==> config.mk <==
export PLATFORM = asap7
export DESIGN_NAME = d_cache_2way_wb
export DESIGN_NICKNAME = d
export VERILOG_FILES = /design/src/rtl/d_cache_2way_wb_pkg.sv /design/src/rtl/d_cache_way_array.sv /design/src/rtl/d_cache_2way_wb.sv
export SDC_FILE = /design/constraint.sdc
export NUM_CORES = 1
export LEC_CHECK = 0
export BUFFER_PORTS_ARGS = -buffer_cell BUFx4_ASAP7_75t_R
export CORE_MARGIN = 0.75
export CORE_UTILIZATION = 40
export CORNER = BC
export DETAILED_ROUTE_END_ITERATION = 10
export MAX_ROUTING_LAYER = M5
export PLACE_DENSITY = 0.67
export SLEW_MARGIN = 25
export SYNTH_ARGS = -nofsm -noshare
export SYNTH_HDL_FRONTEND = slang
export SYNTH_SLANG_ARGS = --single-unit
==> constraint.sdc <==
# times in ps, capacitances in fF
create_clock -name clk -period 910 [get_ports clk]
set_input_delay 136.5 -clock clk [delete_from_list [all_inputs] [get_ports clk]]
set_output_delay 136.5 -clock clk [all_outputs]
set_load 10 [all_outputs]
==> src/rtl/d_cache_2way_wb_pkg.sv <==
// Shared types and defaults for the 2-way write-back D-cache.
package d_cache_2way_wb_pkg;

  typedef enum logic [1:0] {
    ST_IDLE,
    ST_WB,
    ST_FILL
  } state_e;

  localparam int DEF_WORD_W         = 16;
  localparam int DEF_WORDS_PER_LINE = 4;
  localparam int DEF_SETS           = 2;

  function automatic logic [15:0] sat_inc16(input logic [15:0] v);
    return (v == 16'hFFFF) ? v : v + 16'd1;
  endfunction

endpackage

==> src/rtl/d_cache_way_array.sv <==
// One cache way: per-set tag/valid/dirty plus line storage, word-select read, word-merge write.
module d_cache_way_array #(
  parameter int WORD_W         = 16,
  parameter int WORDS_PER_LINE = 4,
  parameter int SETS           = 2
) (
  input  logic                                                          clk_i,
  input  logic                                                          reset_i,
  input  logic [$clog2(SETS)-1:0]                                       idx_i,
  input  logic [$clog2(WORDS_PER_LINE)-1:0]                             off_i,
  input  logic                                                          wr_en_i,
  input  logic [WORD_W-1:0]                                             wr_word_i,
  input  logic                                                          fill_en_i,
  input  logic [WORD_W-$clog2(SETS)-$clog2(WORDS_PER_LINE)-1:0]         fill_tag_i,
  input  logic [WORD_W*WORDS_PER_LINE-1:0]                              fill_line_i,
  output logic [WORD_W-$clog2(SETS)-$clog2(WORDS_PER_LINE)-1:0]         tag_o,
  output logic                                                          valid_o,
  output logic                                                          dirty_o,
  output logic [WORD_W-1:0]                                             word_o,
  output logic [WORD_W*WORDS_PER_LINE-1:0]                              line_o
);

  localparam int OFF_W  = $clog2(WORDS_PER_LINE);
  localparam int IDX_W  = $clog2(SETS);
  localparam int TAG_W  = WORD_W - IDX_W - OFF_W;
  localparam int LINE_W = WORD_W * WORDS_PER_LINE;

  logic [LINE_W-1:0] data_q [SETS];
  logic [TAG_W-1:0]  tag_q  [SETS];
  logic [SETS-1:0]   valid_q;
  logic [SETS-1:0]   dirty_q;
  logic [OFF_W-1:0]  revOff;

  // Word 0 sits in the MSBs, so the slice position is the bit-inverted offset.
  assign revOff  = ~off_i;
  assign line_o  = data_q[idx_i];
  assign word_o  = line_o[revOff*WORD_W +: WORD_W];
  assign tag_o   = tag_q[idx_i];
  assign valid_o = valid_q[idx_i];
  assign dirty_o = dirty_q[idx_i];

  always_ff @(posedge clk_i) begin
    if (reset_i) begin
      valid_q <= '0;
      dirty_q <= '0;
    end else if (fill_en_i) begin
      valid_q[idx_i] <= 1'b1;
      dirty_q[idx_i] <= 1'b0;
    end else if (wr_en_i) begin
      dirty_q[idx_i] <= 1'b1;
    end
  end

  always_ff @(posedge clk_i) begin
    if (fill_en_i) begin
      data_q[idx_i] <= fill_line_i;
      tag_q[idx_i]  <= fill_tag_i;
    end else if (wr_en_i) begin
      data_q[idx_i][revOff*WORD_W +: WORD_W] <= wr_word_i;
    end
  end

endmodule

==> src/rtl/d_cache_2way_wb.sv <==
// 2-way set-associative write-back/write-allocate D-cache with LRU and dirty-victim writeback.
// Define DCACHE_STATS_EN to add saturating hit/miss/writeback counters.
module d_cache_2way_wb
  import d_cache_2way_wb_pkg::*;
#(
  parameter int WORD_W         = DEF_WORD_W,
  parameter int WORDS_PER_LINE = DEF_WORDS_PER_LINE,
  parameter int SETS           = DEF_SETS
) (
  input  logic                               clk,
  input  logic                               reset,
  input  logic                               cpu_read,
  input  logic                               cpu_write,
  input  logic [WORD_W-1:0]                  cpu_addr,
  input  logic [WORD_W-1:0]                  cpu_wdata,
  output logic [WORD_W-1:0]                  cpu_rdata,
  output logic                               cpu_ready,
  output logic                               mem_read,
  output logic                               mem_write,
  output logic [WORD_W-1:0]                  mem_addr,
  output logic [WORD_W*WORDS_PER_LINE-1:0]   mem_wdata,
  input  logic [WORD_W*WORDS_PER_LINE-1:0]   mem_rdata,
  input  logic                               mem_ready
`ifdef DCACHE_STATS_EN
  ,
  output logic [15:0]                        stat_hits,
  output logic [15:0]                        stat_misses,
  output logic [15:0]                        stat_writebacks
`endif
);

  localparam int OFF_W  = $clog2(WORDS_PER_LINE);
  localparam int IDX_W  = $clog2(SETS);
  localparam int TAG_W  = WORD_W - IDX_W - OFF_W;
  localparam int LINE_W = WORD_W * WORDS_PER_LINE;

  logic [TAG_W-1:0]  addrTag;
  logic [IDX_W-1:0]  idx;
  logic [OFF_W-1:0]  off;
  logic [TAG_W-1:0]  wayTag  [2];
  logic [WORD_W-1:0] wayWord [2];
  logic [LINE_W-1:0] wayLine [2];
  logic [1:0]        wayValid, wayDirty, wayHit, wordWr, fillEn;
  logic              req, hit, hitWay, victimSel, idle;

  state_e            state_q;
  logic              victim_q;
  logic [SETS-1:0]   lru_q;

  assign addrTag = cpu_addr[WORD_W-1 -: TAG_W];
  assign idx     = cpu_addr[OFF_W +: IDX_W];
  assign off     = cpu_addr[OFF_W-1:0];

  for (genvar w = 0; w < 2; w++) begin : g_way
    assign wayHit[w] = wayValid[w] && (wayTag[w] == addrTag);
    assign wordWr[w] = idle && cpu_write && wayHit[w];
    assign fillEn[w] = (state_q == ST_FILL) && mem_ready && (victim_q == 1'(w));

    d_cache_way_array #(
      .WORD_W(WORD_W), .WORDS_PER_LINE(WORDS_PER_LINE), .SETS(SETS)
    ) u_way (
      .clk_i      (clk),
      .reset_i    (reset),
      .idx_i      (idx),
      .off_i      (off),
      .wr_en_i    (wordWr[w]),
      .wr_word_i  (cpu_wdata),
      .fill_en_i  (fillEn[w]),
      .fill_tag_i (addrTag),
      .fill_line_i(mem_rdata),
      .tag_o      (wayTag[w]),
      .valid_o    (wayValid[w]),
      .dirty_o    (wayDirty[w]),
      .word_o     (wayWord[w]),
      .line_o     (wayLine[w])
    );
  end

  assign req    = cpu_read | cpu_write;
  assign hit    = |wayHit;
  assign hitWay = ~wayHit[0];
  assign idle   = (state_q == ST_IDLE);

  // Invalid ways are filled before anything valid is evicted; otherwise the LRU bit names the victim.
  assign victimSel = !wayValid[0] ? 1'b0 : (!wayValid[1] ? 1'b1 : lru_q[idx]);

  assign cpu_ready = idle && (!req || hit);
  assign cpu_rdata = (idle && hit && cpu_read && !cpu_write) ? wayWord[hitWay] : '0;
  assign mem_write = (state_q == ST_WB);
  assign mem_read  = (state_q == ST_FILL);
  assign mem_wdata = mem_write ? wayLine[victim_q] : '0;

  always_comb begin
    mem_addr = '0;
    if (mem_write)     mem_addr = {wayTag[victim_q], idx, {OFF_W{1'b0}}};
    else if (mem_read) mem_addr = {addrTag, idx, {OFF_W{1'b0}}};
  end

  always_ff @(posedge clk) begin
    if (reset) begin
      state_q  <= ST_IDLE;
      victim_q <= 1'b0;
      lru_q    <= '0;
    end else begin
      case (state_q)
        ST_IDLE: begin
          if (req && hit) begin
            lru_q[idx] <= ~hitWay;
          end else if (req) begin
            victim_q <= victimSel;
            state_q  <= (wayValid[victimSel] && wayDirty[victimSel]) ? ST_WB : ST_FILL;
          end
        end
        ST_WB:   if (mem_ready) state_q <= ST_FILL;
        ST_FILL: begin
          if (mem_ready) begin
            lru_q[idx] <= ~victim_q;
            state_q    <= ST_IDLE;
          end
        end
        default: state_q <= ST_IDLE;
      endcase
    end
  end

`ifdef DCACHE_STATS_EN
  logic [15:0] hits_q, misses_q, wbs_q;

  always_ff @(posedge clk) begin
    if (reset) begin
      hits_q   <= '0;
      misses_q <= '0;
      wbs_q    <= '0;
    end else begin
      if (idle && req && hit)         hits_q   <= sat_inc16(hits_q);
      if (idle && req && !hit)        misses_q <= sat_inc16(misses_q);
      if (mem_write && mem_ready)     wbs_q    <= sat_inc16(wbs_q);
    end
  end

  assign stat_hits       = hits_q;
  assign stat_misses     = misses_q;
  assign stat_writebacks = wbs_q;
`endif

endmodule

==> flow_summary.json <==
{
  "die_x_um": 29.2,
  "numCtsBuffers": 18,
  "fmax_mhz": 1370,
  "ys_seq_area_share_pct": 30.5,
  "m3_length_um": 4290,
  "vias": 24900,
  "slew_violations": 0,
  "tightest_slew_ps": 291,
  "postCtsSetupBuffers": 0,
  "synth_top_area_share_pct": 30.5,
  "yosysWarnings": 1,
  "final_cells": 2713,
  "hpwl_um": 7180,
  "drtIter0Drc": 674,
  "clock_sinks": 321,
  "synth_largest_area_cell": "DFFHQNx1",
  "clockBufferDepth": 3,
  "setup_ws_ps": 181,
  "required_ps": 774,
  "stdcell_area_um2": 326,
  "root_buffer": "BUFx8",
  "fin_crit_sh_pct": 80.1,
  "fp.coreArea_um2": 763,
  "grt_usage_pct": 17.1,
  "drt-m2-wl_um": 3610,
  "worstSetupPathType": "input port to output port",
  "synth_area_um2": 307,
  "worstSkewPairLatency_ps": 70,
  "syn_to_final_growth_pct": 6.10,
  "use_m4_pct": 6.59,
  "fillers": 3676,
  "ctsHoldBuffers": 0,
  "die_h_um": 29.2,
  "synthTopCellsByCount": "321 x DFFHQNx1, 254 x NOR2x1, 253 x AO21x1",
  "grt_overflow": 0,
  "grt_max_degree": 150,
  "hold_path_class": "flip-flop to flip-flop",
  "end_kind": "output port",
  "arrival_ps": 592,
  "wl_m4_um": 1680,
  "dr.pass1.iters": 4,
  "skew_ps": 5.02,
  "crit_fanout": 91,
  "wl_per_cell_um": 3.61,
  "syn_inst": 2480,
  "synth_most_common_cell": "DFFHQNx1",
  "synth_area_leaders": "DFFHQNx1 30%, NOR2x1 7.2%, AO21x1 7.2%",
  "timing.hold.ws_ps": 35.2,
  "via_per_inst": 9.19,
  "grt_pass1_vias": 20900,
  "p_per_area_nw_per_um2": 5820,
  "drc": 0,
  "io_pins": 200,
  "finalWirelength_um": 9800,
  "place_inst": 2676,
  "start_util_pct": 40.3,
  "startpoint_type": "input port",
  "synth-seq-cells": 321,
  "r2r-start": "victim_q",
  "htreeDepth": 1,
  "final_nets": 2547,
  "ir_worst_vdd_mv": 2.15,
  "antennaDiodeCount": 0,
  "cts_tree": "done",
  "seq_area_um2": 93.6,
  "use_m3_pct": 23.8,
  "cap_viol_max_count": 0,
  "grt_pass1_wl_um": 13700,
  "total_leakage_power_nw": 197,
  "grtUsagem2_pct": 32.2,
  "layout-drive-gt1-share_pct": 26.9,
  "min_from": "g_way[1].u_way.data_q[1][56]",
  "finalSetupViolCount": 0,
  "p_total_mw": 1.90,
  "io_buffers": 197,
  "place_congestion": 0.698,
  "slew_headroom_pct": 9.16,
  "fin_crit_ps": 729,
  "synthArstFlopShare_pct": 0,
  "hold_viol": 0,
  "dpl_cell_area_um2": 316,
  "syn_area_per_cell_um2": 0.124,
  "die-area_um2": 854,
  "critPathLaunch": "cpu_addr[2]",
  "fin_setup_tns_ps": 0,
  "post_cts_resized": 0,
  "clkTransAtPathRegs_ps": 14,
  "ant_nets": 0,
  "multi_input_area_um2": 183,
  "status": "finished, final reports clean",
  "utilization_pct": 42.7,
  "rsz0062_at_grt": "no",
  "ys.flop_type": "DFFHQNx1",
  "dp_slack_ps": 222,
  "busiest_layer": "M2",
  "ys_types": 36,
  "rows": 102
}
==> worst paths after layout <==
| path | cells after the start | endpoint | slack, ps |
|---|---|---|---|
| setup / recovery | 9 | cpu_rdata[2] | 181 |
| hold / removal | 1 | g_way[1].u_way.data_q[1][56] | 35 |
| setup reg to reg | 6 | g_way[1].u_way.data_q[0][7] | 430 |
| hold reg to reg | 1 | g_way[1].u_way.data_q[1][56] | 35 |
==> flip-flops by register name (all words and copies together), names as in the netlist <==
register and count:
g_way.u_way.valid_q 4, lru_q 2, g_way.u_way.tag_q 52, g_way.u_way.data_q 256, victim_q 1, state_q 2
g_way.u_way.dirty_q 4
==> worst max-delay path, cell delays in order <==
cell,delay [ps]
BUFx10,17
INVx3,90
AO21x1,53
AO222x2,36
OR5x1,46
OR3x1,58
OA211x2,54
OA21x2,18
BUFx4,25
==> where the power goes <==
group	switching (mW)	leakage (nW)	internal, mW	total (mW)
Clock	0.209	8.51	0.255	0.465
Combinational	0.293	138	0.297	0.591
Sequential	0.0941	50.3	0.748	0.842
==> kinds of logic (layout without fill, tap and decap cells) <==
family | Yosys count | in the layout | synth area share (%)
compound gates | 956 | 956 | 38.5
simple gates | 677 | 677 | 19.5
buf+inv | 495 | 471 | 9.96
flops | 321 | 321 | 30.5
xor+xnor | 30 | 30 | 1.57
other cells | 1 | 2 | 0.0142
==> cell type report <==
| class | count | share of cell area, % |
|---|---|---|
| Clock buffer | 25 | 2.41 |
| Clock inverter | 6 | 0.259 |
| Inverter | 224 | 3.01 |
| Multi-Input combinational cell | 1663 | 56.1 |
| Sequential cell | 321 | 28.7 |
| Tap cell | 256 | 2.29 |
| Tie cell | 2 | 0.0268 |
| Timing Repair Buffer | 216 | 7.14 |
==> per-layer routing <==
| metal | part of all wire (%) | vias up |
|---|---|---|
| M1 | - | 8775 |
| M2 | 37 | 13700 |
| M3 | 44 | 2255 |
| M4 | 17 | 227 |
| M5 | 2.3 | 0 |
| M6 | 0 | 0 |
| M7 | 0 | - |
==> placed cells by master (no fill, tap or decap), types with 18 or more instances in the layout <==
| master | Yosys | routed |
|---|---|---|
| AND2x2 | 153 | 153 |
| AND3x1 | 82 | 80 |
| AO21x1 | 253 | 253 |
| AO22x1 | 134 | 134 |
| AO32x1 | 69 | 69 |
| AOI211x1 | 67 | 67 |
| AOI221x1 | 65 | 65 |
| AOI22x1 | 38 | 38 |
| BUFx16f | 0 | 18 |
| BUFx4 | 0 | 196 |
| DFFHQNx1 | 321 | 320 |
| INVx1 | 224 | 223 |
| NAND2x1 | 79 | 79 |
| NOR2x1 | 254 | 254 |
| OA211x2 | 136 | 136 |
| OA21x2 | 65 | 65 |
| OAI21x1 | 46 | 46 |
| OAI22x1 | 71 | 71 |
| OR2x2 | 20 | 20 |
| OR3x1 | 56 | 56 |
| XOR2x2 | 18 | 18 |
Power figures use the tool's default switching activity.
